$ cat src/rtl/cpu_pkg.sv
// rtl/cpu_pkg.sv - shared constants, opcodes, states and instruction fields for the accumulator CPU
// Contents: default widths, opcode encodings, sequencer state enumeration,
//           instruction field positions.
package cpu_pkg;

    localparam int DEF_DATA_W = 16;
    localparam int DEF_ADDR_W = 6;

    localparam logic [1:0] OP_NOR = 2'b00;
    localparam logic [1:0] OP_ADD = 2'b01;
    localparam logic [1:0] OP_STA = 2'b10;
    localparam logic [1:0] OP_JCC = 2'b11;

    // Instruction layout: [15:14] opcode, [13:6] ignored, [5:0] operand address
    localparam int OPC_HI  = 15;
    localparam int OPC_LO  = 14;
    localparam int ADDR_LO = 0;

    typedef enum logic [2:0] {
        ST_IDLE,
        ST_FETCH,
        ST_IRLD,
        ST_DECODE,
        ST_MEM_RD,
        ST_EXEC,
        ST_STORE,
        ST_HALT
    } state_e;

endpackage

$ cat src/rtl/cpu_alu.sv
// rtl/cpu_alu.sv - combinational ALU for NOR and ADD
// Ports: op (opcode), acc, operand -> result, carry_out (ADD carry, 0 for NOR)
module cpu_alu
    import cpu_pkg::*;
#(
    parameter int DATA_W = DEF_DATA_W
) (
    input  logic [1:0]        op,
    input  logic [DATA_W-1:0] acc,
    input  logic [DATA_W-1:0] operand,
    output logic [DATA_W-1:0] result,
    output logic              carry_out
);

    logic [DATA_W:0] sum;

    assign sum = {1'b0, acc} + {1'b0, operand};

    always_comb begin
        result    = sum[DATA_W-1:0];
        carry_out = sum[DATA_W];
        if (op == OP_NOR) begin
            result    = ~(acc | operand);
            carry_out = 1'b0;
        end
    end

endmodule

$ cat src/rtl/cpu_control_unit.sv
// rtl/cpu_control_unit.sv - fetch/decode/execute sequencer driving the program/data RAM
// Ports: clk, rst (async active-high), ce (global enable), ram_data_out (registered RAM read data)
//        -> ram_add, ram_data_in, ram_r_w, ram_enable, ram_ce, acc, pc, carry, halted
module cpu_control_unit
    import cpu_pkg::*;
#(
    parameter int                DATA_W   = DEF_DATA_W,
    parameter int                ADDR_W   = DEF_ADDR_W,
    parameter logic [ADDR_W-1:0] RESET_PC = '0
) (
    input  logic              clk,
    input  logic              rst,
    input  logic              ce,
    input  logic [DATA_W-1:0] ram_data_out,
    output logic [ADDR_W-1:0] ram_add,
    output logic [DATA_W-1:0] ram_data_in,
    output logic              ram_r_w,
    output logic              ram_enable,
    output logic              ram_ce,
    output logic [DATA_W-1:0] acc,
    output logic [ADDR_W-1:0] pc,
    output logic              carry,
    output logic              halted
);

    localparam logic [ADDR_W-1:0] PC_ONE = 1;

    state_e            state_q;
    logic [ADDR_W-1:0] pc_q;
    logic [DATA_W-1:0] ir_q;
    logic [DATA_W-1:0] acc_q;
    logic              carry_q;
    logic              halted_q;

    logic [ADDR_W-1:0] pc_inc_d;
    logic [ADDR_W-1:0] pc_prev;
    logic [1:0]        ir_op;
    logic [ADDR_W-1:0] ir_addr;
    logic [DATA_W-1:0] alu_result;
    logic              alu_carry;
    logic              ir_unused;

    assign ir_op     = ir_q[OPC_HI:OPC_LO];
    assign ir_addr   = ir_q[ADDR_LO +: ADDR_W];
    assign ir_unused = ^ir_q[OPC_LO-1:ADDR_W];

    // pc is already incremented by DECODE, so the JCC's own address is pc-1
    assign pc_inc_d = pc_q + PC_ONE;
    assign pc_prev  = pc_q - PC_ONE;

    cpu_alu #(.DATA_W(DATA_W)) u_alu (
        .op        (ir_op),
        .acc       (acc_q),
        .operand   (ram_data_out),
        .result    (alu_result),
        .carry_out (alu_carry)
    );

    always_ff @(posedge clk or posedge rst) begin
        if (rst) begin
            state_q  <= ST_IDLE;
            pc_q     <= RESET_PC;
            ir_q     <= '0;
            acc_q    <= '0;
            carry_q  <= 1'b0;
            halted_q <= 1'b0;
        end else if (ce) begin
            case (state_q)
                ST_IDLE:  state_q <= ST_FETCH;
                ST_FETCH: state_q <= ST_IRLD;
                ST_IRLD: begin
                    ir_q    <= ram_data_out;
                    pc_q    <= pc_inc_d;
                    state_q <= ST_DECODE;
                end
                ST_DECODE: begin
                    case (ir_op)
                        OP_NOR, OP_ADD: state_q <= ST_MEM_RD;
                        OP_STA:         state_q <= ST_STORE;
                        default: begin
                            if (carry_q) begin
                                carry_q <= 1'b0;
                                state_q <= ST_FETCH;
                            end else begin
                                pc_q <= ir_addr;
                                if (ir_addr == pc_prev) begin
                                    state_q  <= ST_HALT;
                                    halted_q <= 1'b1;
                                end else begin
                                    state_q <= ST_FETCH;
                                end
                            end
                        end
                    endcase
                end
                ST_MEM_RD: state_q <= ST_EXEC;
                ST_EXEC: begin
                    acc_q <= alu_result;
                    if (ir_op == OP_ADD) begin
                        carry_q <= alu_carry;
                    end
                    state_q <= ST_FETCH;
                end
                ST_STORE: state_q <= ST_FETCH;
                ST_HALT:  state_q <= ST_HALT;
                default:  state_q <= ST_IDLE;
            endcase
        end
    end

    // Moore decode of the registered state; async reset of state_q drops
    // enable/r_w immediately, so a reset during STORE cannot commit a write.
    always_comb begin
        ram_add    = pc_q;
        ram_r_w    = 1'b0;
        ram_enable = 1'b0;
        case (state_q)
            ST_FETCH: ram_enable = 1'b1;
            ST_MEM_RD: begin
                ram_add    = ir_addr;
                ram_enable = 1'b1;
            end
            ST_STORE: begin
                ram_add    = ir_addr;
                ram_r_w    = 1'b1;
                ram_enable = 1'b1;
            end
            default: ;
        endcase
    end

    assign ram_data_in = acc_q;
    assign ram_ce      = ce;
    assign acc         = acc_q;
    assign pc          = pc_q;
    assign carry       = carry_q;
    assign halted      = halted_q;

endmodule
$ cat config.mk
export PLATFORM = ihp-sg13g2
export DESIGN_NAME = cpu_control_unit
export DESIGN_NICKNAME = d
export VERILOG_FILES = /design/src/rtl/cpu_pkg.sv /design/src/rtl/cpu_alu.sv /design/src/rtl/cpu_control_unit.sv
export SDC_FILE = /design/constraint.sdc
export NUM_CORES = 1
export LEC_CHECK = 0
export ABC_AREA = 1
export BUFFER_PORTS_ARGS = -buffer_cell sg13g2_buf_2
export CAP_MARGIN = 20
export CORE_AREA = 22 22 125 128
export CTS_CLUSTER_DIAMETER = 40
export DETAILED_ROUTE_END_ITERATION = 10
export DIE_AREA = 0 0 147 150
export PLACE_DENSITY_LB_ADDON = 0.1
export SYNTH_ARGS = -nofsm -noshare
export SYNTH_HDL_FRONTEND = slang
export SYNTH_SLANG_ARGS = --single-unit
export TNS_END_PERCENT = 10
$ cat constraint.sdc
create_clock -name clk -period 1.9 [get_ports clk]
set_input_delay 0.38 -clock clk [delete_from_list [all_inputs] [get_ports clk]]
set_output_delay 0.38 -clock clk [all_outputs]
set_load 0.02 [all_outputs]
---- Yosys cells after proc, flatten, opt, wreduce, memory -nomap -nowiden ----
Cells that the tools add are included.
cells by class
  reduce and logical (&&, ||, !) cells .... 14
  bitwise operators ....................... 4
  eq/ne operators ......................... 13
  add/sub/neg operators ................... 3
  mux-type cells .......................... 15
operator list
  operator                                                               count
  6-bit two-way mux                                                      3
  3-bit one-hot mux with 6 select lines                                  1
  16-bit by 16-bit adder with 17-bit output                              1
  16-bit two-way mux                                                     1
  16-bit inverter                                                        1
  16-bit bitwise OR                                                      1
  3-bit equality test, second input constant                             4
  6-bit one-hot mux with 2 select lines                                  1
  3-bit OR reduction                                                     3
  4-bit AND reduction                                                    2
  6-bit by 1-bit adder with 6-bit output, second input constant          1
  3-bit by 2-bit equality test with 1-bit output, second input constant  2
  6-bit equality test                                                    1
  3-bit two-way mux                                                      2
  2-bit inequality test, second input constant                           3
  3-bit one-hot mux with 2 select lines                                  1
  6-bit by 1-bit subtractor with 6-bit output, second input constant     1
  1-bit two-way mux                                                      5
  5-bit AND reduction                                                    1
  2-bit AND reduction                                                    2
  2-bit nonzero test                                                     2
  2-bit OR reduction                                                     2
  3-bit by 1-bit equality test with 1-bit output, second input constant  1
  3-bit zero test                                                        1
  5 further kinds                                                        6
word-level totals
  input bits .............................. 19
  flip-flop bits (word level) ............. 43
  logic and storage cells ................. 55
  output and inout port bits .............. 49

---- Depth between registers and ports, before layout ----
Gate-level depths: netlist of the first run.
  depth after elaboration ................. 6
  mapped depth ............................ 23
  gate-level depth less buffers ........... 23

---- Cells and area by module ----
From an unflattened synthesis of the first run, not the netlist that was laid out.
second synthesis, totals
  cell total of the unflattened synthesis .. 364
  area, all modules ....................... 4,673.7 µm²
by module, submodules not included
  module            cells each  times used  area each (µm²)  seq. area each (µm²)
  cpu_control_unit  219         1           3,423.7          1,714.6
  cpu_alu           145         1           1,250.1          0.0

---- Worst setup path before layout of the first run ----
No wires, ideal clock.
  path kind ............................... input to register
  from .................................... input ram_data_out[2]
  to ...................................... register acc_q[14], in the netlist acc[14]
  buffers on the path ..................... 0
  data required time ...................... 1.770 ns
  stages .................................. 20
  slack ................................... 0.275 ns
  library setup time ...................... 0.130 ns
  data arrival time ....................... 1.495 ns
  path through ............................ xor2_1 > nand3_1 > nand2_2 > nand2_2 > nand2_2 > nand2_2 > nand3_1 > nand3_1 > nand2_2 > o21ai_1 > nand2_2 > nand2_2 > nand2_2 > nand2_2 > nand2_2 > nand2_1 > nand2_1 > nand3_1 > nand2_1 > o21ai_1
on the way
  longest elaborated chain between the ends .. 2
RTL lines
  element                                    line                    RTL
  start: declaration                         cpu_control_unit.sv:14  input logic [DATA_W-1:0] ram_data_out,
  16-bit by 16-bit adder with 17-bit output  cpu_alu.sv:17           assign sum = {1'b0, acc} + {1'b0, operand};
  16-bit two-way mux                         cpu_alu.sv:22           if (op == OP_NOR) begin
  end signal: assignment                     cpu_control_unit.sv:98  acc_q <= alu_result;
  end: declaration                           cpu_control_unit.sv:31  logic [DATA_W-1:0] acc_q;
Every way passes these cells.
A chain may end at the register's enable or synchronous reset.

---- Final worst setup path of the first run ----
  from .................................... register acc_q[2], in the netlist acc[2]
  to ...................................... register acc_q[15], in the netlist acc[15]
on the way
  longest elaborated chain between the ends .. 2
RTL lines
  element                                    line
  16-bit by 16-bit adder with 17-bit output  cpu_alu.sv:17
  16-bit two-way mux                         cpu_alu.sv:22
Every way passes these cells.

==> results of run 1 <==
-- power by group through the flow --
stage / registers, mW / logic [mW] / clock network [mW]
after floorplan: 1.77 / 1.36 / 0
after global placement: 1.71 / 2.04 / 0
after detailed placement: 1.71 / 2.05 / 0
after CTS: 1.70 / 2.06 / 0.389
after global routing: 1.74 / 2.27 / 0.422
final: 1.70 / 2.03 / 0.378
-- flip-flops by register name, summed over array words and instances (netlist names) --
signal   flops
acc         16
ir_q         8
pc           6
state_q      3
carry        1
halted       1
-- per-stage QoR --
step / setup WS (ps) / total power [mW] / instances / instance area, um^2 / utilization
2_1_floorplan: 275 / 3.13 / 376 / 4600 / -
3_3_place_gp: 75.1 / 3.75 / 435 / 5140 / 0.491
3_5_place_dp: 22.1 / 3.76 / 435 / 5140 / 0.491
4_1_cts: 236 / 4.16 / 449 / 5300 / 0.506
5_1_grt: 9.57 / 4.44 / 449 / 5300 / 0.506
6_report: 232 / 4.11 / 449 / 5300 / 0.506
-- cell families after synthesis --
group                  count (synthesis)
flip-flops                            35
multiplexers                           6
buffers and inverters                 82
AO/OA/AOI/OAI                         72
XOR/XNOR                              17
AND/OR/NAND/NOR                      164
-- worst max-delay path: stages, from the launching register on --
cell,delay (ps)
dfrbpq_1,240
xor2_1,150
nand3_1,120
nand2_2,60
nand2_2,50
nand2_2,50
nand2_2,50
nand3_1,50
nand3_1,90
nand2_2,70
nand2_2,50
nand2_2,40
nand2_2,50
nand2_2,50
nand2_2,50
nand2_2,40
nand2_2,50
nand2_2,40
nand2_2,60
nand2_1,40
nand2_1,50
nand3_1,50
nand2_1,40
-- how the worst max path moves through the flow --
stage	from	end	slack, ps	depth (start not counted)
after floorplan	ram_data_out[2]	acc[14]	270	20
after global placement	ram_data_out[2]	acc[15]	80	23
after detailed placement	ram_data_out[2]	acc[14]	20	21
after CTS	acc[2]	acc[15]	240	22
after global routing	acc[2]	acc[14]	10	20
final	acc[2]	acc[15]	230	22
-- cell usage in the layout, fill, tap and decap left out --
cell / instances
nand2b_1: 1
or2_1: 3
nand4_1: 1
nand2_1: 57
buf_2: 69
a21o_1: 1
nor4_1: 1
nor2_2: 2
a21oi_1: 30
or2_2: 1
nor2_1: 47
buf_1: 15
nand3_1: 17
nand2_2: 20
dfrbpq_1: 35
a221oi_1: 1
and2_1: 1
xor2_1: 7
a22oi_1: 9
nand2b_2: 1
buf_4: 9
nor3_1: 10
mux2_1: 6
nor2b_1: 2
o21ai_1: 31
xnor2_1: 10
inv_1: 62
-- area by class of cell --
cell class | instances | area share
clock buffer | 9 | 0.0246
clock inverter | 5 | 0.00513
inverter | 57 | 0.0585
multi-input combinational | 259 | 0.450
sequential | 35 | 0.323
timing repair buffer | 84 | 0.139
-- metal layers --
| metal | share of wire | vias up |
|---|---|---|
| Metal1 | - | 1352 |
| Metal2 | 0.54 | 1045 |
| Metal3 | 0.43 | 46 |
| Metal4 | 0.025 | 0 |
| Metal5 | 0 | - |
==> results.txt, run 1 <==
Area Growth Syn to Fin = 15.3%
TritonCTS clock tree = built
Metal2 Routed Length = 5310 um
fmax = 600 MHz
GR peak layer = Metal2
clock network fraction of total power = 0.092
Seq/Total Area, Yosys = 0.373
Pint = 2.44 mW
initial drt markers = 178
Die Span X = 147 um
status = completed
# Taps = 0
Metal4 WL = 246 um
die area = 0.0221 mm^2
footprint of the multi-input gates = 0.00238 mm^2
leading area contributor after synthesis = dfrbpq_1
WL final = 9780 um
initial antenna violation count = 0
skew final = 7.52 ps
Relative slew margins = 0.835
power per cell area = 775 mW/mm^2
post-route worst hold slack = 282 ps
main combinational cell family by area after synthesis = simple AND/OR/NAND/NOR gates
routed via count = 2,443
hold_buf cts = 0
clock root cell = buf_4
post-synthesis cell count = 376
max-fanout violation count = 0
GRT Metal2 Usage = 0.163
CTS Sinks = 35
Initial Utilization = 0.439
Post-Syn Area = 0.00460 mm^2
fillcell total = 662
Final Setup Violations = 0
FF+latch count, synth = 35
diode count = 0
VDD IR max = 0.00952 V
Metal4 usage = 0
clk buf depth = 2
Metal3 WL post-DR = 4220 um
remaining antenna violation count = 0
top post-synthesis cells by area = dfrbpq_1, nand2_1, nor2_1
WHS Endpoint = halted
Routed wire per std cell = 21.8 um
CP Class = flip-flop to flip-flop
hold depth = 2
Worst EP arrival = 1780 ps
Pleak = 345 nW
setup repair bufs after CTS = 0
Switching Fraction = 0.406
critical path required time = 2020 ps
Synth cell types = 27
Tightest Hold Check Type = flip-flop to flip-flop
final net count = 465
Period minus WS final = 1670 ps
commonest cells in the netlist = inv_1, nand2_1, nor2_1
setup_tns = 0 ps
area fraction of the dominant cell type after synthesis = 0.373
mux cell area share after synthesis = 0.0237
Max FO, Critical Path = 6
Die Y-Extent = 150 um
Core Region = 0.0105 mm^2
buffers added on ports = 67
Row Count = 27
crit path launch type = flip-flop
unrepaired setup endpoints after global routing = no
vias in the first global route = 2,417
reg-to-reg slack, setup = 230 ps
max-cap violation count = 0
clock-pin transition on the worst setup and hold timing paths = 50 ps
Gate power share = 0.495
first-pass GRT wire length = 15,300 um
fin crit share = 0.878
H-tree level count = 3
R2R Path End = acc[15]
max-slew violations = 0
post-CTS sizing = 0
fraction of layout cells with a size suffix above 1 = 0.227
xor and xnor area share after synthesis = 0.0537
Synthesized Nets = 395
GRT Util Overall = 0.0625
Psw = 1.67 mW
Synth Warn # = 1
syn avg cell area = 12.2 um^2
post-synthesis compound-gate area fraction = 0.147
DRT Pass-1 Iters = 4
endpoints failing hold = 0
GR Layer Usage Metal3 = 0.0961
Simple-Gate Fraction of Synth Area = 0.294
dpl hpwl = 7840 um
cts bufs inserted = 9
Top FF cell, synth = dfrbpq_1
Reg2Reg Depth = 22
Hold Path Origin = halted
via density per instance = 5.44
nature of the critical path endpoint = flip-flop
routability cong. = 0.518
Seq pwr share = 0.413
largest net degree at the start of global routing = 9
DRC = 0
Reg-to-Reg Start = acc[2]
Worst-Skew Late Latency = 230 ps
grt ovf = 0
I/O pin total = 68
Sequential Area = 0.00171 mm^2
Worst-Margin Slew = 414 ps
Power figures use the tool's default switching activity.
==> run 2, diff against run 1 <==
--- a/config.mk
+++ b/config.mk
@@ -6,12 +6,13 @@
 export NUM_CORES = 1
 export LEC_CHECK = 0
 export ABC_AREA = 1
-export BUFFER_PORTS_ARGS = -buffer_cell sg13g2_buf_2
 export CAP_MARGIN = 20
 export CORE_AREA = 22 22 125 128
 export CTS_CLUSTER_DIAMETER = 40
 export DETAILED_ROUTE_END_ITERATION = 10
 export DIE_AREA = 0 0 147 150
+export DONT_BUFFER_PORTS = 1
+export GPL_TIMING_DRIVEN = 1
 export PLACE_DENSITY_LB_ADDON = 0.1
 export SYNTH_ARGS = -nofsm -noshare
 export SYNTH_HDL_FRONTEND = slang
==> run 2 against run 1 <==
Net effect: global-route usage down 0.34 points; register-to-register slack better by 50 ps; setup slack better by 54 ps; critical path depth is 2 lower; flip-flop and latch count did not move; highest routed layer unchanged.
==> results.txt, run 2 (synthesis gave the netlist of run 1 again) <==
routed via count = 2,237 (-8.4%)
Pleak = 371 nW (+7.7%)
footprint of the multi-input gates = 0.00238 mm^2 (unchanged)
Routed wire per std cell = 23.3 um (+7.0%)
Cell Chain, Critical Path = nand2b_2 > nand3_1 > nand2_2 > nand2_2 > nand2_2 > nand2_2 > nand3_1 > nand3_1 > nand2_2 > o21ai_1 > nand2_2 > nand2_2 > nand2_2 > nand2_2 > nand2_2 > nand2_1 > nand2_1 > nand3_1 > nand2_1 > o21ai_1
buffers added on ports = 0 (-100%)
Worst-Skew Late Latency = 230 ps (about the same)
Die Y-Extent = 150 um (unchanged)
clock root cell = buf_4
remaining antenna violation count = 0 (unchanged)
diode count = 0 (unchanged)
TritonCTS clock tree = built
Reg2Reg Depth = 20 (-9.1%)
CP Class = flip-flop to flip-flop
max-fanout violation count = 0 (unchanged)
WHS Endpoint = ir_q[15]
VDD IR max = 0.00763 V (-20%)
Die Span X = 147 um (unchanged)
clock-pin transition on the worst setup and hold timing paths = 40 ps (about the same)
CP delay by family, top = simple AND/OR/NAND/NOR gates
critical path's slowest cell = dfrbpq_1
grt ovf = 0 (unchanged)
fillcell total = 682 (+3.0%)
nature of the critical path endpoint = flip-flop
post-CTS sizing = 0 (unchanged)
hold depth = 2 (unchanged)
endpoints failing hold = 0 (unchanged)
post-route cell area = 0.00474 mm^2 (-11%)
critical path required time = 2000 ps (-20 ps)
Relative slew margins = 0.882 (+0.0468)
cts bufs inserted = 9 (unchanged)
Initial Utilization = 0.439 (unchanged)
skew final = 4.49 ps (-3.03 ps)
fin crit share = 0.849 (-0.0282)
max reg flops = 16 (unchanged)
final net count = 405 (-13%)
commonest cells after routing, fill and taps aside = inv_1, nand2_1, nor2_1
Worst EP arrival = 1710 ps (-70 ps)
hold_buf cts = 0 (unchanged)
Area Growth Syn to Fin = 3.08%
die area = 0.0221 mm^2 (unchanged)
largest net degree at the start of global routing = 9 (unchanged)
Hold Path Origin = ram_data_out[15]
placed cell area = 0.00458 mm^2 (-11%)
clk buf depth = 2 (unchanged)
Period minus WS final = 1610 ps (-53.6 ps)
Tightest Hold Check Type = input port to flip-flop
post-route worst hold slack = 269 ps (-12.6 ps)
Reg-to-Reg Start = acc[1]
max-cap violation count = 0 (unchanged)
H-tree level count = 3 (unchanged)
Worst-Margin Slew = 297 ps (-117 ps)
Max FO, Critical Path = 4 (-2)
Final Setup Violations = 0 (unchanged)
initial antenna violation count = 0 (unchanged)
fmax = 620 MHz (+3.3%)
unrepaired setup endpoints after global routing = no
CP peak stage delay = 200 ps (-40 ps)
CP dominant cell by count = nand2_2
I/O pin total = 68 (unchanged)
status = completed
# Taps = 0 (unchanged)
WP buf/inv = 0 (unchanged)
DRT Pass-1 Iters = 4 (unchanged)
CTS Sinks = 35 (unchanged)
vias in the first global route = 2,269 (-6.1%)
reg-to-reg slack, setup = 290 ps (+50 ps)
WL final = 9060 um (-7.3%)
via density per instance = 5.75 (+5.7%)
GRT Util Overall = 0.0591 (-0.00341)
setup_tns = 0 ps (unchanged)
DRC = 0 (unchanged)
first-pass GRT wire length = 14,300 um (-6.7%)
dpl hpwl = 7400 um (-5.6%)
Final Power = 3.79 mW (-7.8%)
initial drt markers = 114 (-36%)
setup repair bufs after CTS = 0 (unchanged)
fraction of layout cells with a size suffix above 1 = 0.0848 (-0.142)
Core Region = 0.0105 mm^2 (unchanged)
max-slew violations = 0 (unchanged)
Sequential Area = 0.00171 mm^2 (unchanged)
crit path launch type = flip-flop
Row Count = 27 (unchanged)
R2R Path End = acc[14]
power per cell area = 799 mW/mm^2 (+3.1%)
routability cong. = 0.509 (-1.7%)
most common cell after layout, fill and taps aside = inv_1
run 2: cell types whose count changed in the layout (fill, tap and decap cells not counted):
| cell | change |
|---|---|
| buf_1 | +9 |
| buf_2 | -69 |
run 2: routing by layer:
layer	vias up	wire (um)	GRT usage
Metal2	970	4910	0.153
Metal1	1238	-	-
Metal5	-	0	0
Metal3	29	4020	0.0908
Metal4	0	129	0.000432
run 2: worst max path at each step:
| stage | start | endpoint | slack, ps | depth (start not counted) |
|---|---|---|---|---|
| finish | acc[1] | acc[14] | 290 | 20 |
| global route | acc[1] | acc[14] | 90 | 20 |
| CTS | acc[1] | acc[15] | 290 | 23 |
| detailed placement | ram_data_out[0] | acc[15] | 140 | 23 |
| global placement | ram_data_out[0] | acc[15] | 150 | 23 |
| floorplan | ram_data_out[2] | acc[14] | 270 | 20 |
run 2: per-stage QoR:
stage          setup slack (ps)  instances  utilization
6_report                    286        389        0.452
5_1_grt                    88.5        389        0.452
4_1_cts                     291        389        0.452
3_5_place_dp                139        375        0.437
3_3_place_gp                148        375        0.437
2_1_floorplan               275        376            -
run 2: cell type report:
class                           count  share of cell area
Timing Repair Buffer               24              0.0367
Inverter                           57              0.0654
Clock buffer                        9              0.0276
Sequential cell                    35               0.362
Multi-Input combinational cell    259               0.503
Clock inverter                      5             0.00574
run 2: power by group:
| part | internal [mW] | switching, mW |
|---|---|---|
| Sequential | 1.45 | 0.404 |
| Clock | 0.181 | 0.184 |
| Combinational | 0.578 | 0.987 |
==> run 3, diff against run 2 <==
==> constraint.sdc (replaced) <==
create_clock -name clk -period 1.68 [get_ports clk]
set_input_delay 0.336 -clock clk [delete_from_list [all_inputs] [get_ports clk]]
set_output_delay 0.336 -clock clk [all_outputs]
set_load 0.02 [all_outputs]
==> run 3 against run 2 <==
Net effect: setup slack got worse by 180 ps; hold slack got worse by 51 ps; count of clock-buffer cells in the layout stayed put; core utilization is 1.9 points higher; critical path depth increased by 2; sequential power up 9.7%; via count up 6.1%; register-to-register slack got worse by 180 ps; routed wire length up 3.6%; clock skew up 2.6 ps; die area did not move; power is 17% higher; largest cell class unchanged.
==> results.txt, run 3 (synthesis gave the netlist of run 1 again) <==
CP Depth = 22 (+10%)
post-route cell area = 0.00494 mm^2 (+4.3%)
CP delay by family, top = simple AND/OR/NAND/NOR gates
clock root cell = buf_4
CP Class = flip-flop to flip-flop
max-cap violation count = 0 (unchanged)
Final Util = 0.472 (+0.0194)
crit path launch type = flip-flop
routability cong. = 0.511 (+0.57%)
via density per instance = 5.76 (+0.20%)
most common cell after layout, fill and taps aside = inv_1
Seq pwr share = 0.461 (-0.029)
Max FO, Critical Path = 3 (-1)
fin crit share = 0.938 (+0.0883)
Initial Utilization = 0.439 (unchanged)
CTS Sinks = 35 (unchanged)
Period minus WS final = 1580 ps (-38.6 ps)
grt ovf = 0 (unchanged)
buffers added on ports = 0 (unchanged)
Die Span X = 147 um (unchanged)
Sequential Area = 0.00172 mm^2 (+0.21%)
max-fanout violation count = 0 (unchanged)
Metal2 Routed Length = 5050 um (+2.9%)
TritonCTS clock tree = built
CP dominant cell by count = nand2_2
Worst-Skew Late Latency = 230 ps (about the same)
die area = 0.0221 mm^2 (unchanged)
cts bufs inserted = 9 (unchanged)
WL final = 9390 um (+3.6%)
dpl hpwl = 7560 um (+2.2%)
fraction of layout cells with a size suffix above 1 = 0.107 (+0.0220)
Pleak = 360 nW (-3.1%)
GRT Util Overall = 0.0618 (+0.00268)
Metal4 WL = 250 um (+94%)
Reg2Reg Depth = 22 (+10%)
clock-pin transition on the worst setup and hold timing paths = 50 ps (about the same)
DRC = 0 (unchanged)
diode count = 0 (unchanged)
Switching Fraction = 0.416 (about the same)
Worst EP arrival = 1700 ps (about the same)
unrepaired setup endpoints after global routing = yes
WP buf/inv = 0 (unchanged)
Routed wire per std cell = 22.8 um (-2.2%)
vias in the first global route = 2,381 (+4.9%)
reg-to-reg slack, setup = 100 ps (-180 ps)
clk buf depth = 2 (unchanged)
Worst Slack Setup Final = 105 ps (-181 ps)
I/O pin total = 68 (unchanged)
Pint = 2.59 mW (+17%)
clock network fraction of total power = 0.096 (about the same)
DR top layer = Metal5
max-slew violations = 0 (unchanged)
largest net degree at the start of global routing = 9 (unchanged)
Core Region = 0.0105 mm^2 (unchanged)
max reg flops = 16 (unchanged)
Tightest Hold Check Type = input port to flip-flop
Die Y-Extent = 150 um (unchanged)
commonest cells after routing, fill and taps aside = inv_1, nand2_1, nor2_1
nature of the critical path endpoint = flip-flop
Worst-Margin Slew = 280 ps (-17.5 ps)
final net count = 428 (+5.7%)
Area Growth Syn to Fin = 7.50%
placed cell area = 0.00469 mm^2 (+2.3%)
Row Count = 27 (unchanged)
footprint of the multi-input gates = 0.00241 mm^2 (+0.91%)
initial drt markers = 121 (+6.1%)
H-tree level count = 3 (unchanged)
hold depth = 2 (unchanged)
Final Setup Violations = 0 (unchanged)
CP peak stage delay = 200 ps (about the same)
Metal3 WL post-DR = 4050 um (+0.52%)
pre-CTS setup slack = -18.6 ps (-158 ps)
Gate power share = 0.443 (+0.030)
VDD IR max = 0.00981 V (+29%)
power per cell area = 896 mW/mm^2 (+12%)
initial antenna violation count = 0 (unchanged)
critical path required time = 1800 ps (-200 ps)
Relative slew margins = 0.888 (+0.00698)
# Taps = 0 (unchanged)
status = completed
fillcell total = 671 (-1.6%)
critical path's slowest cell = dfrbpq_2
fmax = 635 MHz (+2.4%)
first-pass GRT wire length = 15,000 um (+5.0%)
Psw = 1.84 mW (+17%)
setup_tns = 0 ps (unchanged)
remaining antenna violation count = 0 (unchanged)
DRT Pass-1 Iters = 4 (unchanged)
Final Power = 4.43 mW (+17%)
skew final = 7.07 ps (+2.59 ps)
endpoints failing hold = 0 (unchanged)
routed via count = 2,374 (+6.1%)
Cell Chain, Critical Path = xor2_1 > nand3_1 > nand2_2 > nand2_2 > nand2_2 > nand2_2 > nand3_1 > nand3_1 > nand2_2 > nand2_2 > nand2_2 > nand2_2 > nand2_2 > nand2_2 > nand2_2 > nand2_2 > nand2_2 > nand2_2 > nand2_2 > nand2_2 > nand3_1 > nand2_1
run 3: changes by cell type in the layout (fill, tap and decap cells not counted), sizes merged:
cell	change
buf	+23
run 3: path summary, 6_finish.rpt:
kind	startpoint	end
max	acc[2]	acc[15]
min	ram_data_out[15]	ir_q[15]
max reg2reg	acc[2]	acc[15]
min reg2reg	ir_q[1]	ir_q[1]
max in group asynchronous	rst	state_q[2]
min in group asynchronous	rst	ir_q[15]
run 3: per-layer routing:
metal / track usage / vias to the layer above
Metal1: - / 1279
Metal2: 0.163 / 1044
Metal3: 0.0932 / 49
Metal4: 0.000216 / 2
Metal5: 0 / -
run 3: metrics by stage:
step / hold WS (ps) / cells
3_3_place_gp: 301 / 388
4_1_cts: 204 / 402
3_5_place_dp: 304 / 388
6_report: 219 / 412
5_1_grt: 198 / 412
2_1_floorplan: 280 / 376
run 3: area by class of cell:
| type | instances | area share |
|---|---|---|
| multi-input combinational | 259 | 0.487 |
| sequential | 35 | 0.348 |
| timing repair buffer | 47 | 0.0712 |
| inverter | 57 | 0.0628 |
| clock buffer | 9 | 0.0264 |
| clock inverter | 5 | 0.00550 |
run 3: power by group through the flow:
stage	clock [mW]	sequential [mW]	combinational, mW
2_1_floorplan	0	2.00	1.54
3_3_place_gp	0	2.06	1.90
3_5_place_dp	0	2.06	1.91
4_1_cts	0.440	2.05	1.92
5_1_grt	0.476	2.09	2.22
6_report	0.425	2.04	1.96
run 3: timing repair:
item,4_1_cts,5_1_grt
hold buffers,0,0
gates resized for setup,0,8
endpoints found under the setup margin,0,4
setup buffers,0,10
run 3: worst reg2reg max path, stage delays in order, from the launching register on:
cell	delay, ps
dfrbpq_2	200
xor2_1	120
nand3_1	130
nand2_2	70
nand2_2	60
nand2_2	40
nand2_2	50
nand3_1	50
nand3_1	90
nand2_2	60
nand2_2	50
nand2_2	40
nand2_2	50
nand2_2	40
nand2_2	50
nand2_2	40
nand2_2	50
nand2_2	30
nand2_2	80
nand2_2	40
nand2_2	40
nand3_1	50
nand2_1	40
